<file path="src/rtl/mc_ctrl_fsm.sv">
// mc_ctrl_fsm: multi-cycle RV32 control sequencer (FETCH/DECODE/EXEC/MEM/WB/TRAP) with mem_ready stall.
// Define MC_CTRL_PERF_EN to build the retire/cycle performance counters; otherwise they read 0.
module mc_ctrl_fsm #(
    parameter int ALU_CC_W = 4,
    parameter int CNT_W    = 32
) (
    input  logic                clk,
    input  logic                reset,
    input  logic [6:0]          opcode,
    input  logic [2:0]          funct3,
    input  logic [6:0]          funct7,
    input  logic                mem_ready,
    output logic                pc_write,
    output logic                ir_write,
    output logic                reg_write,
    output logic                mem2reg,
    output logic                alu_src,
    output logic                mem_read,
    output logic                mem_write,
    output logic [ALU_CC_W-1:0] alu_cc,
    output logic [2:0]          state,
    output logic                illegal,
    output logic [CNT_W-1:0]    retire_cnt,
    output logic [CNT_W-1:0]    cycle_cnt
);
    typedef enum logic [2:0] {
        FETCH  = 3'd0,
        DECODE = 3'd1,
        EXEC   = 3'd2,
        MEM    = 3'd3,
        WB     = 3'd4,
        TRAP   = 3'd5
    } state_t;
    typedef enum logic [1:0] {C_R, C_I, C_LW, C_SW} cls_t;

    state_t                state_q, state_d;
    cls_t                  cls_q, cls_d;
    logic [ALU_CC_W-1:0]   cc_q, cc_d;
    logic                  bad, retire;

    function automatic logic [3:0] alu_op(input logic [2:0] f3, input logic alt);
        case (f3)
            3'b000:  alu_op = alt ? 4'b0110 : 4'b0010;
            3'b001:  alu_op = 4'b0100;
            3'b010:  alu_op = 4'b0111;
            3'b011:  alu_op = 4'b1000;
            3'b100:  alu_op = 4'b0011;
            3'b101:  alu_op = alt ? 4'b1001 : 4'b0101;
            3'b110:  alu_op = 4'b0001;
            default: alu_op = 4'b0000;
        endcase
    endfunction

    // Decode is only consumed in DECODE; its results are latched so no output sees the instruction bits.
    always_comb begin
        cls_d = C_R;
        cc_d  = ALU_CC_W'(4'b0010);
        bad   = 1'b0;
        case (opcode)
            7'b0110011: begin
                cls_d = C_R;
                cc_d  = ALU_CC_W'(alu_op(funct3, funct7 == 7'b0100000));
                bad   = !(funct7 == 7'b0000000 ||
                          (funct7 == 7'b0100000 && (funct3 == 3'b000 || funct3 == 3'b101)));
            end
            7'b0010011: begin
                cls_d = C_I;
                cc_d  = ALU_CC_W'(alu_op(funct3, funct3 == 3'b101 && funct7 == 7'b0100000));
            end
            7'b0000011: cls_d = C_LW;
            7'b0100011: cls_d = C_SW;
            default:    bad = 1'b1;
        endcase
    end

    always_comb begin
        state_d = FETCH;
        case (state_q)
            FETCH:   state_d = DECODE;
            DECODE:  state_d = bad ? TRAP : EXEC;
            EXEC:    state_d = (cls_q == C_R || cls_q == C_I) ? WB : MEM;
            MEM:     state_d = !mem_ready ? MEM : (cls_q == C_LW) ? WB : FETCH;
            WB:      state_d = FETCH;
            TRAP:    state_d = TRAP;
            default: state_d = FETCH;
        endcase
    end

    always_ff @(posedge clk or negedge reset) begin
        if (!reset) begin
            state_q <= FETCH;
            cls_q   <= C_R;
            cc_q    <= '0;
        end else begin
            state_q <= state_d;
            if (state_q == DECODE) begin
                cls_q <= cls_d;
                cc_q  <= bad ? '0 : cc_d;
            end
        end
    end

    // Strobes are gated by reset so an abort drops them in the same cycle.
    always_comb begin
        retire    = state_q == WB || (state_q == MEM && mem_ready && cls_q == C_SW);
        pc_write  = reset && retire;
        ir_write  = reset && state_q == FETCH;
        reg_write = reset && state_q == WB;
        mem2reg   = reset && state_q == WB && cls_q == C_LW;
        alu_src   = reset && state_q == EXEC && cls_q != C_R;
        mem_read  = reset && state_q == MEM && cls_q == C_LW;
        mem_write = reset && state_q == MEM && cls_q == C_SW;
        alu_cc    = (reset && state_q == EXEC) ? cc_q : '0;
        illegal   = state_q == TRAP;
        state     = state_q;
    end

`ifdef MC_CTRL_PERF_EN
    logic [CNT_W-1:0] ret_q, cyc_q;
    always_ff @(posedge clk or negedge reset) begin
        if (!reset) begin
            ret_q <= '0;
            cyc_q <= '0;
        end else begin
            cyc_q <= cyc_q + CNT_W'(1);
            if (pc_write) ret_q <= ret_q + CNT_W'(1);
        end
    end
    assign retire_cnt = ret_q;
    assign cycle_cnt  = cyc_q;
`else
    assign retire_cnt = '0;
    assign cycle_cnt  = '0;
`endif
endmodule

</file>
<file path="config.mk">
export PLATFORM = asap7
export DESIGN_NAME = mc_ctrl_fsm
export DESIGN_NICKNAME = d
export VERILOG_FILES = /design/src/rtl/mc_ctrl_fsm.sv
export SDC_FILE = /design/constraint.sdc
export NUM_CORES = 1
export LEC_CHECK = 0
export ABC_CLOCK_PERIOD_IN_PS = 425
export BUFFER_PORTS_ARGS = -buffer_cell BUFx2_ASAP7_75t_R
export CORE_ASPECT_RATIO = 0.6
export CORE_MARGIN = 1.2
export CORE_UTILIZATION = 35
export CORNER = WC
export CTS_CLUSTER_DIAMETER = 5
export DETAILED_ROUTE_END_ITERATION = 10
export PLACE_DENSITY = 0.72
export SYNTH_ARGS = -nofsm -noshare
export SYNTH_HDL_FRONTEND = slang
export SYNTH_SLANG_ARGS = --single-unit
</file>
<file path="constraint.sdc">
# times in ps, capacitances in fF
create_clock -name clk -period 425 [get_ports clk]
set_clock_uncertainty 20 [all_clocks]
set_input_delay 21.25 -clock clk [delete_from_list [all_inputs] [get_ports clk]]
set_output_delay 21.25 -clock clk [all_outputs]
set_load 5 [all_outputs]
</file>
# Word level (Yosys, flattened, before mapping)
# Index checks and enable logic that the tools add are counted.
[word_totals] ff_bits=9 latchBits=0 ramBits=0 mem_bits_ro=0 output_inout_bits=79 elab_cells=62 mem_count=0
[classes] add_sub_neg=0 n_mul=0 n_div=0 n_lt_le_gt_ge=0 eq_ne=19 shifts=0 muxes=16 n_bitwise=0 n_reduce_logical=24
[ops] op="one-hot mux 4 bit (7 select lines)" n=2
[ops] op="equality test 7 x 6 -> 1 bit, second input constant" n=3
[ops] op="2-to-1 mux 3 bit" n=6
[ops] op="2-to-1 mux 4 bit" n=4
[ops] op="equality test 3 bit, second input constant" n=5
[ops] op="one-hot mux 3 bit (5 select lines)" n=1
[ops] op="logical AND 1 bit" n=13
[ops] op="equality test 3 x 2 -> 1 bit, second input constant" n=4
[ops] op="one-hot mux 4 bit (2 select lines)" n=1
[ops] op="equality test 7 x 2 -> 1 bit, second input constant" n=1
[ops] op="equality test 7 x 5 -> 1 bit, second input constant" n=1
[ops] op="logical NOT 7 bit" n=1
[ops] op="equality test 3 x 1 -> 1 bit, second input constant" n=2
[ops] op="logical NOT 3 bit" n=2
[ops] op="one-hot mux 2 bit (3 select lines)" n=1
[ops] op="equality test 2 bit, second input constant" n=2
[ops] op="logical OR 1 bit" n=4
[ops] op="OR reduction 3 bit" n=1
[ops] op="equality test 2 x 1 -> 1 bit, second input constant" n=1
[ops] op="logical NOT 2 bit" n=1
[ops] op="one-hot mux 1 bit (2 select lines)" n=1
[ops] op="nonzero test 2 bit" n=1
[ops] op="logical NOT 1 bit" n=1

# Logic depth before layout (Yosys ltp)
# Gate-level depths: netlist of the first run.
[logic_depth] word_depth=8 depth_mapped=6

# Worst setup path after synthesis of the first run
# OpenSTA, ideal clock, no wires.
[synth_timing] kind="reg-to-output" from="register state_q[1] (netlist: state[1])" to="output pc_write" arrival_time_ps=385.3 required_ps=383.8 slack_ps=-1.5 path_stages_with_launch=5 cell_sequence="DFFASRHQNx1 -> INVx1 -> AND2x2 -> AND4x1 -> AO21x1"
[synth_between] elab_chain_len=5
[synth_rtl] element="start: declaration" line_no="36" text="state_t state_q, state_d;"
[synth_rtl] element="start signal: assignment" line_no="95" text="state_q <= state_d;"
[synth_rtl] element="equality test 3 x 2 -> 1 bit" line_no="105" text="retire = state_q == WB || (state_q == MEM && mem_ready && cls_q == C_SW);"
[synth_rtl] element="logical AND 1 bit (2 in a row)" line_no="105"
[synth_rtl] element="logical OR 1 bit *" line_no="105"
[synth_rtl] element="logical AND 1 bit *" line_no="106" text="pc_write = reset && retire;"
[synth_rtl] element="end: declaration" line_no="13" text="output logic pc_write,"
# Mark *: on every way between the ends. The rest lies on a longest branch, timed or not.

# Worst setup path after layout of the first run
[layout_timing] from="register state_q[2] (netlist: state[2])" to="output alu_src"
[layout_between] elab_chain_len=3
[layout_rtl] element="equality test 3 x 2 -> 1 bit" line_no="110" text="alu_src = reset && state_q == EXEC && cls_q != C_R;"
[layout_rtl] element="logical AND 1 bit (2 in a row)" line_no="110"
[layout_rtl] element="end: declaration" line_no="17" text="output logic alu_src,"
# No other way between the ends.

==> flow_summary.toml, run 1 <==
[run_status]
outcome = "finished clean"

[sta]
fin_crit_ps = 407
worst_pin_slew_ps = 91.4
hold_ws_ps = 2.56
setup_slack_ps = 18.0
drv_slew = 0
period_share = 0.958
setup_tns_ps = 0
finalSetupViolCount = 0
slew-limit-headroom = 0.714
finalHoldViolCount = 0
rsz0062_at_grt = "false"
max_freq_mhz = 2460

[finish]
nNetsFinal = 225
diodes = 0
drive_gt1_frac = 0.328
syn2layout_area_growth_pct = 18.4

[worst_setup_path]
worst_ep_required_time_ps = 384
rrSetupSlack_ps = 70
reg2regPathDepth = 4
end_kind = "output pin"
worstSetupEndpoint = "alu_src"
crit_type = "reg -> out"
startpoint_type = "flop"
reg2reg_to = "cc_q[3]"
cp_max_fo = 5
crit_arrival_ps = 366
crit_path_start = "state[2]"
reg2reg_from = "state[2]"

[clocking]
tritoncts = "built"
insertion_delay_ps = 58
cts-buffers-inserted = 3
cts_max_level = 1
clock_sinks = 9
root_buffer = "BUFx2"
cts.path.max_buffers = 2
clkSlewWorstSetupHoldPaths_ps = 29

[detailed_routing]
drt_first_pass_iters = 4
ant_nets = 0
routed_wl_um = 365
first_iter_violations = 36
wl_per_cell_um = 1.52
avgViaCountPerCell = 5.37
drc = 0
via_count = 1289

[floorplan]
initial_utilization = 0.373
die-area_um2 = 82.5
fp.coreArea_um2 = 41.2
chipWidth_um = 11.0
io_pins = 99
rows = 18
die_h_um = 7.53

[yosys]
yosysWarningCount = 1
synth_seq_area_share = 0.222
ys_ff_latch = 9
syn_area_um2 = 15.4
synthCells = 152
ys_types = 27
postSynthAreaPerCell_um2 = 0.101

[power_and_ir_drop]
power_density_mw_per_mm2 = 2900
ir_drop_mv = 0.899
leakage_uw = 0.185

[job]
maxCapViolCount = 0

[global_routing]
grt_overflow = 0
grt_max_degree = 10
grt_pass1_vias = 1209
grt_usage = 0.0520
grt_pass1_wl_um = 550

[place]
io_buffers = 34
hpwl_um = 322
gp_congestion = 0.520
dpl_worst_slack_ps = 26.9

[min_path]
hold_class = "in -> async"
-- sequential cells by signal (all words and copies together) (netlist names) --
name,flops
cls_q,2
state,3
cc_q,4
-- how the worst min path moves through the flow --
stage / cells past startpoint / slack (ps) / endpoint
finish: 3 / 3 / state[1]
global route: 3 / 2 / state[1]
CTS: 3 / 3 / cc_q[1]
detailed placement: 1 / 15 / cls_q[1]
global placement: 1 / 14 / cls_q[1]
floorplan: 0 / -27 / cc_q[0]
-- worst max-delay path, cell delays in order (launching register included) --
cell and delay (ps):
DFFASRHQNx1 102, INVx1 38, OR4x2 95, AOI21x1 25, BUFx2 47
-- repair_timing --
action,CTS,global route
hold endpoints to repair,11,0
setup buffers,0,4
resized for setup,1,3
gates cloned,0,0
setup endpoints to repair,1,6
hold buffers,3,0
-- layer usage --
layer | routed length [um] | part of all wire | global-route usage | vias up
M7 | 0 | 0 | 0 | -
M6 | 0 | 0 | 0 | 0
M5 | 53 | 0.15 | 0.0424 | 0
M4 | 48 | 0.13 | 0.0274 | 72
M3 | 146 | 0.40 | 0.0859 | 157
M2 | 117 | 0.32 | 0.105 | 590
M1 | - | - | - | 470
-- stage by stage --
step | total power [uW] | utilization | instance area, um2 | instances
after global placement | 37.4 | 0.420 | 17.3 | 229
final | 52.6 | 0.441 | 18.2 | 240
after CTS | 52.0 | 0.433 | 17.8 | 236
after floorplan | 41.3 | - | 18.5 | 223
after detailed placement | 37.5 | 0.420 | 17.3 | 229
after global routing | 55.0 | 0.441 | 18.2 | 240
-- area by class of cell --
cell class | count | area [um2]
well taps | 36 | 1.05
repair buffers | 45 | 3.31
tie cells | 73 | 3.19
flip-flops and latches | 9 | 3.41
fillers | 260 | 23.0
clock buffers | 4 | 0.292
multi-input cells | 61 | 6.37
inverters | 12 | 0.554
-- power by group --
part	total (uW)	switching [uW]	leakage, uW	internal (uW)
clock network	14.3	6.94	0.00377	7.39
logic	25.7	20.4	0.162	5.19
registers	12.6	0.232	0.0187	12.3
-- kinds of logic after synthesis --
logic type / count (synthesis) / synth area share
xor gates and xnor gates: 3 / 0.0313
AOI/OAI and AO/OA: 23 / 0.165
other: 2 / 0.00570
and+or+nand+nor: 35 / 0.217
DFF: 9 / 0.222
buffers and inverters: 80 / 0.358
-- synth_stat cells (all sizes together) --
cell | n | area [um2]
TIEHI | 1 | 0.0437
AND3 | 5 | 0.437
OAI22 | 3 | 0.437
NOR2 | 5 | 0.437
OR5 | 2 | 0.233
OAI21 | 2 | 0.233
TIELO | 1 | 0.0437
NAND3 | 1 | 0.160
DFFASRHQN | 9 | 3.41
OA21 | 2 | 0.204
XOR2 | 1 | 0.160
OR2 | 1 | 0.0875
XNOR2 | 2 | 0.321
AND2 | 4 | 0.350
AOI211 | 1 | 0.175
INV | 12 | 0.525
OR3 | 5 | 0.437
OR4 | 4 | 0.423
AO21 | 10 | 0.875
NAND2 | 3 | 0.262
BUF | 68 | 4.97
AOI21 | 1 | 0.117
OA22 | 1 | 0.146
AND4 | 5 | 0.510
OA211 | 3 | 0.350
-- cell usage in the layout (no fill, tap or decap), types with 3 or more instances in the layout --
| cell | netlist | layout |
|---|---|---|
| AND2x2 | 4 | 4 |
| AND3x1 | 5 | 5 |
| AND4x1 | 5 | 5 |
| AO21x1 | 10 | 10 |
| BUFx2 | 67 | 47 |
| DFFASRHQNx1 | 9 | 9 |
| INVx1 | 12 | 10 |
| NAND2x1 | 3 | 3 |
| NOR2x1 | 5 | 5 |
| OA211x2 | 3 | 3 |
| OAI22x1 | 3 | 3 |
| OR3x1 | 5 | 5 |
| TIEHIx1 | 1 | 9 |
| TIELOx1 | 1 | 64 |
Power figures use the tool's default switching activity.
==> run 2, diff against run 1 <==
--- a/config.mk
+++ b/config.mk
@@ -9,3 +9,2 @@
 export BUFFER_PORTS_ARGS = -buffer_cell BUFx2_ASAP7_75t_R
-export CORE_ASPECT_RATIO = 0.6
 export CORE_MARGIN = 1.2
==> constraint.sdc (replaced) <==
# times in ps, capacitances in fF
create_clock -name clk -period 425 [get_ports clk]
set_clock_uncertainty 20 [all_clocks]
set_input_delay 85 -clock clk [delete_from_list [all_inputs] [get_ports clk]]
set_output_delay 85 -clock clk [all_outputs]
set_load 5 [all_outputs]
==> run 2 against run 1 <==
The flow now finishes with violations (setup timing). Non-clock buffer count up 11. Wire length is 4.4% lower. Critical path depth stayed put. Utilization rose by 4.8 points. First-iteration DRC count shrank 75%. Largest power group unchanged.
==> flow_summary.toml, run 2 (synthesis results as in run 1) <==
[clocking]
cts-buffers-inserted = 3
clkSlewWorstSetupHoldPaths_ps = 29
cts_max_level = 1
root_buffer = "BUFx2"
tritoncts = "built"
cts.path.max_buffers = 2
clock_sinks = 9
insertion_delay_ps = 57

[worst_setup_path]
worstSetupPathDepth = 4
cp_max_fo = 5
cp_num_buf_inv = 2
crit_arrival_ps = 337
crit_type = "reg -> out"
crit_chain = "INVx2, OR4x2, AOI21x1, BUFx3"
slowest_delay_ps = 108
reg2reg_to = "cc_q[3]"
rrSetupSlack_ps = 53
reg2reg_from = "state[0]"
worstSetupEndpoint = "alu_src"
end_kind = "output pin"
path_delay_family = "flip-flops"
startpoint_type = "flop"
cpMaxStageDelayCell = "DFFASRHQNx1"
reg2regPathDepth = 4
crit_path_start = "state[0]"
worst_ep_required_time_ps = 320

[global_routing]
grt_pass1_wl_um = 522
grt_overflow = 0
grt_max_degree = 11
grt_usage = 0.0506
grt_pass1_vias = 1254

[detailed_routing]
first_iter_violations = 9
dr_wl_m4_um = 61
avgViaCountPerCell = 4.80
wl_per_cell_um = 1.34
top_layer_used = "M5"
m2_length_um = 104
m3_length_um = 143
via_count = 1252
drt_first_pass_iters = 2
routed_wl_um = 349
drc = 0
ant_nets = 0

[sta]
setup_tns_ps = -87.1
setup_slack_ps = -16.9
finalHoldViolCount = 0
worst_pin_slew_ps = 70.1
rsz0062_at_grt = "true"
period_share = 1.04
finalSetupViolCount = 8
fin_crit_ps = 442
drv_slew = 0
max_freq_mhz = 2260
slew-limit-headroom = 0.781

[finish]
diodes = 0
nNetsFinal = 236
final_cell_mix = "TIELOx1 (64), BUFx2 (45), BUFx3 (11)"
syn2layout_area_growth_pct = 29.4
largest_register_ffs = 4
n_fill_cell = 256
final_common_cell = "TIELOx1"
drive_gt1_frac = 0.381
multi_input_area_um2 = 6.47
final_area_um2 = 19.9
fin_cells = 261
largest_register = "cc_q"
seq_area_um2 = 3.41

[power_and_ir_drop]
ir_drop_mv = 1.18
power_density_mw_per_mm2 = 2960
leakage_uw = 0.232

[place]
hpwl_um = 317
io_buffers = 34
dpl-instance-area_um2 = 18.5
placed_cells = 250
gp_congestion = 0.483

[floorplan]
rows = 23
io_pins = 99
fp.coreArea_um2 = 40.6
die-area_um2 = 81.4
die_h_um = 9.02
initial_utilization = 0.378
chipWidth_um = 9.02

[run_status]
violations = "setup timing"
outcome = "finished with violations"

[job]
maxCapViolCount = 0

[min_path]
hold_class = "in -> async"
==> run 2: per-layer routing <==
layer,GRT usage,vias to the layer above
M1,-,492
M2,0.0889,587
M3,0.0931,122
M4,0.0347,51
M5,0.0350,0
M6,0,0
M7,0,-
==> run 2: layout make-up <==
cell class / instances / area share
clock buffers: 4 / 0.0213
inverters: 12 / 0.0286
multi-input cells: 61 / 0.326
flip-flops and latches: 9 / 0.172
well taps: 46 / 0.0675
tie cells: 73 / 0.161
repair buffers: 56 / 0.225
==> run 2: how the worst min path moves through the flow <==
stage	from	end	slack (ps)	cells after the start
after global placement	cc_q[3]	cc_q[3]	66	1
after floorplan	reset	cc_q[0]	37	0
after detailed placement	cc_q[3]	cc_q[3]	67	1
after global routing	reset	cc_q[2]	40	2
final	reset	cc_q[2]	40	2
after CTS	reset	cc_q[2]	41	2
==> run 2: per-stage QoR <==
step	hold slack (ps)	setup slack, ps	utilization	total power [uW]
2_1_floorplan	36.8	-13.4	-	41.3
3_5_place_dp	66.9	-18.6	0.456	38.2
6_report	40.0	-16.9	0.490	58.8
3_3_place_gp	66.1	-17.8	0.456	38.1
4_1_cts	40.9	-18.4	0.482	58.2
5_1_grt	40.5	-31.2	0.490	61.0
==> run 2: power breakdown <==
part	leakage, uW	switching, uW	internal, uW
logic	0.206	20.4	5.62
clock network	0.00707	6.77	13.3
registers	0.0187	0.166	12.3
==> run 2: timing repair <==
action,4_1_cts,5_1_grt
endpoints found under the setup margin,10,10
pin swaps,1,2
hold buffers,0,0
gates resized for setup,13,8
setup buffers,5,2
==> run 2: worst register-to-register path, stage by stage, from the launching register on <==
cell and delay, ps:
DFFASRHQNx1 115, BUFx2 48, OR3x1 50, OR5x1 80, OAI22x1 28
